--- src/rtl/keypad_scanner_if.sv ---
// Key handshake between the keypad scanner and the Wishbone register front end.
// The scanner presents a latched code; the consumer acknowledges it.
interface keypad_scanner_if;
    logic [3:0] key_code;
    logic       key_valid;
    logic       key_ack;
    logic       overrun;

    modport master (
        output key_code,
        output key_valid,
        output overrun,
        input  key_ack
    );

    modport slave (
        input  key_code,
        input  key_valid,
        input  overrun,
        output key_ack
    );
endinterface

--- src/rtl/keypad_scanner.sv ---
// 4x4 matrix keypad scanner: walks active-low columns on each scan tick,
// debounces a press on the sampled rows and latches its code for the consumer.
module keypad_scanner #(
    parameter int DEBOUNCE_TICKS = 3
) (
    input  logic                clk,
    input  logic                rst,
    input  logic                tick,
    input  logic [3:0]          row_in,
    output logic [3:0]          col_out,
    keypad_scanner_if.master    kif
);
    localparam int CW = $clog2(DEBOUNCE_TICKS + 1);

    typedef enum logic [1:0] {SCAN, DEBOUNCE, HOLD} state_t;

    state_t        state_q, state_d;
    logic [3:0]    sync_q, rows_s_q;
    logic [1:0]    c_q, c_d;
    logic [1:0]    r_q, r_d;
    logic [CW-1:0] cnt_q, cnt_d;
    logic [CW-1:0] cnt_inc;
    logic [3:0]    col_q, col_d;
    logic [3:0]    key_code_q, key_code_d;
    logic          key_valid_q, key_valid_d;
    logic          overrun_q, overrun_d;
    logic          latch;
    logic [1:0]    low_idx;

    assign cnt_inc = cnt_q + CW'(1);

    // Lowest-numbered asserted (low) row wins when several are pressed.
    always_comb begin
        low_idx = 2'd0;
        for (int i = 3; i >= 0; i--) begin
            if (!rows_s_q[i]) low_idx = 2'(i);
        end
    end

    always_ff @(posedge clk) begin
        if (rst) begin
            state_q     <= SCAN;
            sync_q      <= 4'hF;
            rows_s_q    <= 4'hF;
            c_q         <= 2'd0;
            r_q         <= 2'd0;
            cnt_q       <= '0;
            col_q       <= 4'b1110;
            key_code_q  <= 4'd0;
            key_valid_q <= 1'b0;
            overrun_q   <= 1'b0;
        end else begin
            state_q     <= state_d;
            sync_q      <= row_in;
            rows_s_q    <= sync_q;
            c_q         <= c_d;
            r_q         <= r_d;
            cnt_q       <= cnt_d;
            col_q       <= col_d;
            key_code_q  <= key_code_d;
            key_valid_q <= key_valid_d;
            overrun_q   <= overrun_d;
        end
    end

    always_comb begin
        state_d = state_q;
        c_d     = c_q;
        r_d     = r_q;
        cnt_d   = cnt_q;
        latch   = 1'b0;
        if (tick) begin
            case (state_q)
                SCAN: begin
                    if (rows_s_q == 4'hF) begin
                        c_d = c_q + 2'd1;
                    end else begin
                        r_d = low_idx;
                        if (DEBOUNCE_TICKS == 1) begin
                            latch   = 1'b1;
                            cnt_d   = '0;
                            state_d = HOLD;
                        end else begin
                            cnt_d   = CW'(1);
                            state_d = DEBOUNCE;
                        end
                    end
                end
                DEBOUNCE: begin
                    if (rows_s_q[r_q]) begin
                        cnt_d   = '0;
                        state_d = SCAN;
                    end else if (cnt_inc == CW'(DEBOUNCE_TICKS)) begin
                        latch   = 1'b1;
                        cnt_d   = '0;
                        state_d = HOLD;
                    end else begin
                        cnt_d = cnt_inc;
                    end
                end
                HOLD: begin
                    // Only the latched key's row matters; other keys are ignored.
                    if (!rows_s_q[r_q]) begin
                        cnt_d = '0;
                    end else if (cnt_inc == CW'(DEBOUNCE_TICKS)) begin
                        cnt_d   = '0;
                        c_d     = c_q + 2'd1;
                        state_d = SCAN;
                    end else begin
                        cnt_d = cnt_inc;
                    end
                end
                default: state_d = SCAN;
            endcase
        end
    end

    always_comb begin
        col_d       = ~(4'b0001 << c_d);
        key_code_d  = key_code_q;
        key_valid_d = key_valid_q;
        overrun_d   = overrun_q;
        if (kif.key_ack && key_valid_q) begin
            key_valid_d = 1'b0;
            overrun_d   = 1'b0;
        end
        // A same-cycle ack frees the slot, so the new key is taken instead of lost.
        if (latch) begin
            if (!key_valid_q || kif.key_ack) begin
                key_code_d  = {r_d, c_q};
                key_valid_d = 1'b1;
            end else begin
                overrun_d = 1'b1;
            end
        end
    end

    assign col_out       = col_q;
    assign kif.key_code  = key_code_q;
    assign kif.key_valid = key_valid_q;
    assign kif.overrun   = overrun_q;
endmodule
--- src/flat_wrapper.sv ---
// flat-port wrapper written by rule: the top's interface ports become plain ports
module keypad_scanner_flat 
#(
    parameter int DEBOUNCE_TICKS = 3
)
  (clk, rst, tick, row_in, col_out, kif_key_code, kif_key_valid, kif_overrun, kif_key_ack);
  keypad_scanner_if kif_i ();
  input  logic clk;
  input  logic rst;
  input  logic tick;
  input  logic [3:0] row_in;
  output logic [3:0] col_out;
  output wire logic [$bits(kif_i.key_code)-1:0] kif_key_code;
  output wire logic [$bits(kif_i.key_valid)-1:0] kif_key_valid;
  output wire logic [$bits(kif_i.overrun)-1:0] kif_overrun;
  input wire logic [$bits(kif_i.key_ack)-1:0] kif_key_ack;
  assign kif_key_code = kif_i.key_code;
  assign kif_key_valid = kif_i.key_valid;
  assign kif_overrun = kif_i.overrun;
  assign kif_i.key_ack = kif_key_ack;
  keypad_scanner #(.DEBOUNCE_TICKS(DEBOUNCE_TICKS)) u_core (.clk(clk), .rst(rst), .tick(tick), .row_in(row_in), .col_out(col_out), .kif(kif_i));
endmodule
--- config.mk ---
export PLATFORM = ihp-sg13g2
export DESIGN_NAME = keypad_scanner_flat
export DESIGN_NICKNAME = d
export VERILOG_FILES = /design/src/rtl/keypad_scanner_if.sv /design/src/rtl/keypad_scanner.sv /design/src/flat_wrapper.sv
export SDC_FILE = /design/constraint.sdc
export NUM_CORES = 1
export LEC_CHECK = 0
export ABC_AREA = 1
export BUFFER_PORTS_ARGS = -buffer_cell sg13g2_buf_4
export CAP_MARGIN = 20
export CORE_MARGIN = 17
export CORE_UTILIZATION = 47
export DETAILED_ROUTE_END_ITERATION = 8
export PLACE_DENSITY = 0.81
export SLEW_MARGIN = 10
export SYNTH_ARGS = -nofsm -noshare
export SYNTH_HDL_FRONTEND = slang
export SYNTH_SLANG_ARGS = --single-unit
--- constraint.sdc ---
create_clock -name clk -period 2.6 [get_ports clk]
set_clock_uncertainty 0.05 [all_clocks]
set_input_delay 0.13 -clock clk [delete_from_list [all_inputs] [get_ports clk]]
set_output_delay 0.13 -clock clk [all_outputs]
set_load 0.005 [all_outputs]
==> results of run 1 <==
## final timing paths
path                                       start                endpoint  slack (ps)
worst max-delay path               u_core.r_q[0]  u_core.kif.key_code[3]        1230
worst min-delay path                   row_in[3]        u_core.sync_q[3]          30
worst max register to register     u_core.r_q[0]  u_core.kif.key_code[3]        1230
worst min register to register  u_core.sync_q[1]      u_core.rows_s_q[1]         220
## routing by layer
metal	track usage, %	routed length, microns
Metal3	6.913	1276
Metal5	0	0
Metal2	14.84	2006
Metal4	0.2836	262
## metrics by stage
stage	power (mW)	hold WS, ps	instances
after global routing	0.7638	0.6188	182
final	0.7337	27.57	182
after CTS	0.7372	0.07236	180
after floorplan	0.5949	132.7	155
after detailed placement	0.6199	205.2	173
after global placement	0.6157	204.5	173
## state kept, by name, summed over array words and instances (netlist names)
register / cells
u_core.col_out: 4
u_core.kif.key_code: 4
u_core.rows_s_q: 4
u_core.sync_q: 4
u_core.c_q: 2
u_core.cnt_q: 2
u_core.r_q: 2
u_core.state_q: 2
u_core.kif.key_valid: 1
u_core.kif.overrun: 1
## power by group
group | total (mW) | internal, mW | switching, mW
clock | 0.121 | 0.0410 | 0.0801
sequential | 0.550 | 0.542 | 0.00767
combinational | 0.0627 | 0.0277 | 0.0351
## cell usage in the layout, fill, tap and decap left out
master / Yosys / routed
tiehi: 1 / 26
buf_1: 1 / 2
nor2b_2: 1 / 1
inv_1: 13 / 15
o21ai_1: 11 / 11
inv_2: 2 / 2
nand2_2: 2 / 2
nor2b_1: 4 / 4
nand3_1: 10 / 10
a21oi_1: 11 / 11
nor2_1: 10 / 10
dlygate4sd3_1: 0 / 2
nand2b_1: 11 / 11
buf_4: 0 / 17
buf_2: 0 / 5
nand2_1: 21 / 21
a22oi_1: 2 / 2
dfrbpq_1: 26 / 26
or2_1: 1 / 1
nand4_1: 2 / 2
inv_4: 1 / 1
## area by class of cell
class                   count  area [sq um]
fillers                   234          1640
flip-flops and latches     26          1274
multi-input cells          86         738.5
repair buffers             21         293.9
tie cells                  26         188.7
inverters                  16         96.16
clock buffers               5         45.36
clock inverters             2         10.89
## cell families (layout without fill, tap and decap cells)
| family | Yosys count | after routing |
|---|---|---|
| and+or+nand+nor | 62 | 62 |
| DFF | 26 | 26 |
| other | 1 | 26 |
| AOI/OAI and AO/OA | 24 | 24 |
| buffers and inverters | 17 | 44 |
## synth_stat cells (2+ instances only)
cell and instances:
dfrbpq_1 26, nand2_1 21, inv_1 13, a21oi_1 11, nand2b_1 11, o21ai_1 11
nand3_1 10, nor2_1 10, nor2b_1 4, a22oi_1 2, inv_2 2, nand2_2 2
nand4_1 2
==> flow_summary.json, run 1 <==
{
  "synth-compound-area-share_pct": 10.42,
  "avgSynthCellArea_sq_um": 16.33,
  "synth_xor_area_share_pct": 0,
  "portBuffers": 17,
  "num_tap_cells": 0,
  "synthMuxAreaShare_pct": 0,
  "powerDensity_nw_per_um2": 277.1,
  "yosys_register_bits": 26,
  "yosys.area_share.simple_pct": 24.36,
  "synthCells": 130,
  "detail-route-antenna-nets": 0,
  "root_buffer": "buf_2",
  "critPathSlowestCell": "dfrbpq_1",
  "worst-path-buf-inv": 2,
  "setup_ws_ps": 1228,
  "setup_viol": 0,
  "fp.dieH_microns": 101.2,
  "drv_slew": 0,
  "critical_path_required_ps": 2620,
  "dp_hpwl_mm": 2.874,
  "hold_depth": 2,
  "fin_util_pct": 61.74,
  "min_period_over_period_pct": 52.76,
  "coreArea_sq_um": 4287,
  "setup_tns_ps": 0,
  "yosysTopAreaCellShare_pct": 60.00,
  "vdd_drop_max_mv": 2.017,
  "hold_viol": 0,
  "critPathMaxFanout": 8,
  "drv_cap": 0,
  "synth_top_area_cell": "dfrbpq_1",
  "synth_flop_cell": "dfrbpq_1",
  "grt_setup_unrepaired": "false",
  "syn2layout_area_growth_pct": 24.70,
  "synth_comb_area_leader": "simple AND/OR/NAND/NOR gates",
  "ys.warnings.count": 1,
  "cpLargestDelayFamily": "simple AND/OR/NAND/NOR gates",
  "worst_pin_slew_ps": 177.6,
  "slew_headroom_pct": 92.92,
  "hp-class": "primary input to flop",
  "path_class": "flop to flop",
  "clock_path_buffers": 2,
  "final_nets": 190,
  "clk_latency_ps": 200,
  "crit_chain": "inv_4 > nand2_2 > nand3_1 > nand2_1 > nand2_2 > inv_2 > nand3_1 > nor2b_2 > o21ai_1 > a21oi_1",
  "finish.instance_area_sq_um": 2647,
  "drc_errors": 0,
  "ff2ff_path_depth": 10,
  "first_pass_iters": 4,
  "netlist_top_cells_area": "dfrbpq_1 (60%), nand2_1 (7.2%), a21oi_1 (4.7%)",
  "cellLeakagePower_nw": 115.5,
  "ys_seq_area_share_pct": 60.00,
  "antenna_found_initial": 0,
  "post_dp_cell_area_sq_um": 2558,
  "layout-drive-gt1-share_pct": 15.38,
  "die_x_microns": 101.2,
  "grt_pass1_vias": 946,
  "drv_fanout": 0,
  "h-tree-depth": 2,
  "num_io_pins": 18,
  "clkTransAtPathRegs_ps": 80,
  "wl_per_cell_microns": 19.48,
  "initialDrtViolationCount": 103,
  "num_vias": 979,
  "worstPathArrival_ps": 1390,
  "cts_resized": 0,
  "cts_setup_buffers": 0,
  "cp.depth": 10,
  "status": "complete, no violations",
  "cpPeakStageDelay_ps": 260,
  "avgViaCountPerCell": 5.379,
  "netlist-cell-type-count": 18,
  "initial_core_util_pct": 49.51,
  "gp_routability_congestion": 0.4585,
  "hold_buffers": 0,
  "max_freq_mhz": 729.0,
  "clkSinkCount": 26,
  "cts-buffers-inserted": 5,
  "grt_use_total_pct": 5.216,
  "routed_wl_mm": 3.545,
  "gr-total-overflow": 0,
  "antenna_cells": 0,
  "cts_tree": "built",
  "critPathLaunchType": "flop",
  "synth_area_sq_um": 2123,
  "std_cell_rows": 17,
  "grt_pass1_wl_mm": 5.774,
  "dieArea_sq_um": 10240,
  "grt_max_degree": 9,
  "pre_cts_ws_ps": 1284,
  "period_needed_ps": 1372,
  "end_kind": "flop"
}
Note: power is estimated with default switching activity, not from simulation.
==> run 2, diff against run 1 <==
clock period = 1.3 ns   (was 2.6 ns; I/O delays follow)
==> flow_summary.json, run 2 (synthesis gave the netlist of run 1 again) <==
{
  "coreArea_sq_um": 4287,
  "initial_core_util_pct": 49.51,
  "clkTransAtPathRegs_ps": 80,
  "num_tap_cells": 0,
  "max_freq_mhz": 800.0,
  "fin_util_pct": 65.72,
  "crit_chain": "inv_4 > nand2_2 > nand3_1 > nand2_1 > nand2_2 > inv_2 > nand3_1 > nor2b_2 > buf_2 > o21ai_1 > a21oi_1",
  "worstPathArrival_ps": 1290,
  "ff2ff_path_depth": 11,
  "critPathMaxFanout": 5,
  "min_from": "tick",
  "cpLargestDelayFamily": "simple AND/OR/NAND/NOR gates",
  "powerDensity_nw_per_um2": 527.7,
  "grt_max_degree": 9,
  "period_needed_ps": 1250,
  "rrSetupSlack_ps": 50,
  "power_mw": 1.487,
  "cts_tree": "built",
  "power_frac_clock_pct": 16.9,
  "vdd_drop_max_mv": 8.603,
  "dieArea_sq_um": 10240,
  "num_vias": 1001,
  "path_class": "flop to flop",
  "setup_tns_ps": 0,
  "finish.instance_area_sq_um": 2818,
  "critPathSlowestCell": "dfrbpq_2",
  "status": "complete, no violations",
  "routed_wl_mm": 3.572,
  "avgViaCountPerCell": 5.056,
  "antenna_found_initial": 0,
  "drv_fanout": 0,
  "first_pass_iters": 4,
  "critical_path_required_ps": 1340,
  "hold_end": "u_core.col_out[1]",
  "num_io_pins": 18,
  "post_dp_cell_area_sq_um": 2566,
  "worst-path-buf-inv": 3,
  "die_x_microns": 101.2,
  "clk_latency_ps": 210,
  "cpPeakStageDelay_ps": 230,
  "gr-total-overflow": 0,
  "layout-drive-gt1-share_pct": 17.17,
  "cellLeakagePower_nw": 108.3,
  "metal4_length_microns": 148,
  "critPathLaunchType": "flop",
  "portBuffers": 17,
  "regToRegStartpoint": "u_core.r_q[0]",
  "detail-route-antenna-nets": 0,
  "worst_pin_slew_ps": 165.3,
  "antenna_cells": 0,
  "power_frac_comb_pct": 9.2,
  "wl_per_cell_microns": 18.04,
  "h-tree-depth": 2,
  "wl_metal2_mm": 2.091,
  "hold_viol": 0,
  "drc_errors": 0,
  "gp_routability_congestion": 0.4604,
  "setup_ws_ps": 50.06,
  "layout_commonest_cell": "tiehi",
  "final_nets": 206,
  "grt_use_total_pct": 5.135,
  "std_cell_rows": 17,
  "initialDrtViolationCount": 64,
  "rr_endpoint": "u_core.kif.key_code[1]",
  "switching_share_pct": 17.23,
  "hold_depth": 5,
  "min_period_over_period_pct": 96.15,
  "cell_internal_pwr_mw": 1.231,
  "grt_setup_unrepaired": "true",
  "grt_pass1_wl_mm": 5.896,
  "end_kind": "flop",
  "hp-class": "primary input to flop",
  "wl_metal3_mm": 1.333,
  "root_buffer": "buf_2",
  "slew_headroom_pct": 93.41,
  "clock_path_buffers": 2,
  "drv_slew": 0,
  "fp.dieH_microns": 101.2,
  "drv_cap": 0,
  "p_seq_share_pct": 73.9,
  "cts-buffers-inserted": 5,
  "pre_cts_ws_ps": 71.06,
  "setup_viol": 0,
  "p_switching_uw": 256.2,
  "grt_pass1_vias": 981,
  "layout_common_cells": "tiehi (26), dfrbpq_1 (25), nand2_1 (19), buf_4 (17), inv_1 (15)",
  "clkSinkCount": 26,
  "syn2layout_area_growth_pct": 32.73,
  "dp_hpwl_mm": 2.610
}
[run 2: cell count changes in the layout (fill, tap and decap cells not counted), moves of 2 or more]
cell	previous run	this run
nand2_1	21	19
buf_1	2	13
dlygate4sd3_1	2	6
nand2_2	2	4
[run 2: area by class of cell]
| type | instances | area [sq um] |
|---|---|---|
| tie cells | 26 | 188.7 |
| clock inverters | 2 | 10.89 |
| inverters | 16 | 96.16 |
| multi-input cells | 86 | 753.0 |
| flip-flops and latches | 26 | 1276 |
| fillers | 213 | 1470 |
| repair buffers | 37 | 448.2 |
| clock buffers | 5 | 45.36 |
[run 2: what timing repair did]
item	in CTS	in global routing
setup endpoints to repair	0	10
hold buffers	6	0
setup buffers	0	12
hold endpoints to repair	11	0
gates resized for setup	0	5
[run 2: how the worst max path moves through the flow]
stage,depth (start not counted),startpoint,slack [ps],to
3_5_place_dp,10,u_core.r_q[0],70,u_core.kif.key_code[3]
2_1_floorplan,10,u_core.r_q[0],200,u_core.kif.key_code[2]
6_report,11,u_core.r_q[0],50,u_core.kif.key_code[1]
4_1_cts,10,u_core.r_q[0],40,u_core.kif.key_code[3]
5_1_grt,11,u_core.r_q[0],-80,u_core.kif.key_code[1]
3_3_place_gp,10,u_core.r_q[0],110,u_core.kif.key_code[3]
[run 2: routing by layer]
metal,up-vias,part of all wire (%),GRT usage (%)
Metal1,550,-,-
Metal2,423,59,14.74
Metal3,28,37,6.844
Metal4,0,4.1,0.09452
Metal5,-,0,0
[run 2: power by group through the flow]
| stage | clock network, mW | logic [mW] | registers, mW |
|---|---|---|---|
| finish | 0.251 | 0.137 | 1.10 |
| CTS | 0.257 | 0.130 | 1.10 |
| floorplan | 0 | 0.0743 | 1.12 |
| global route | 0.281 | 0.155 | 1.10 |
| global placement | 0 | 0.113 | 1.12 |
| detailed placement | 0 | 0.118 | 1.12 |
[run 2: worst register-to-register path, delay by kind of cell (launching register included)]
kind                   cells  stage delay, ps
AND/OR/NAND/NOR            6             510
flip-flops                 1             230
buffers and inverters      3             190
AO/OA/AOI/OAI              2             140
[run 2: per-stage QoR]
step                hold WS, ps  cells
global route              127.5    198
detailed placement        170.2    174
finish                    111.2    198
global placement          168.7    174
CTS                       101.1    187
floorplan                 67.72    155
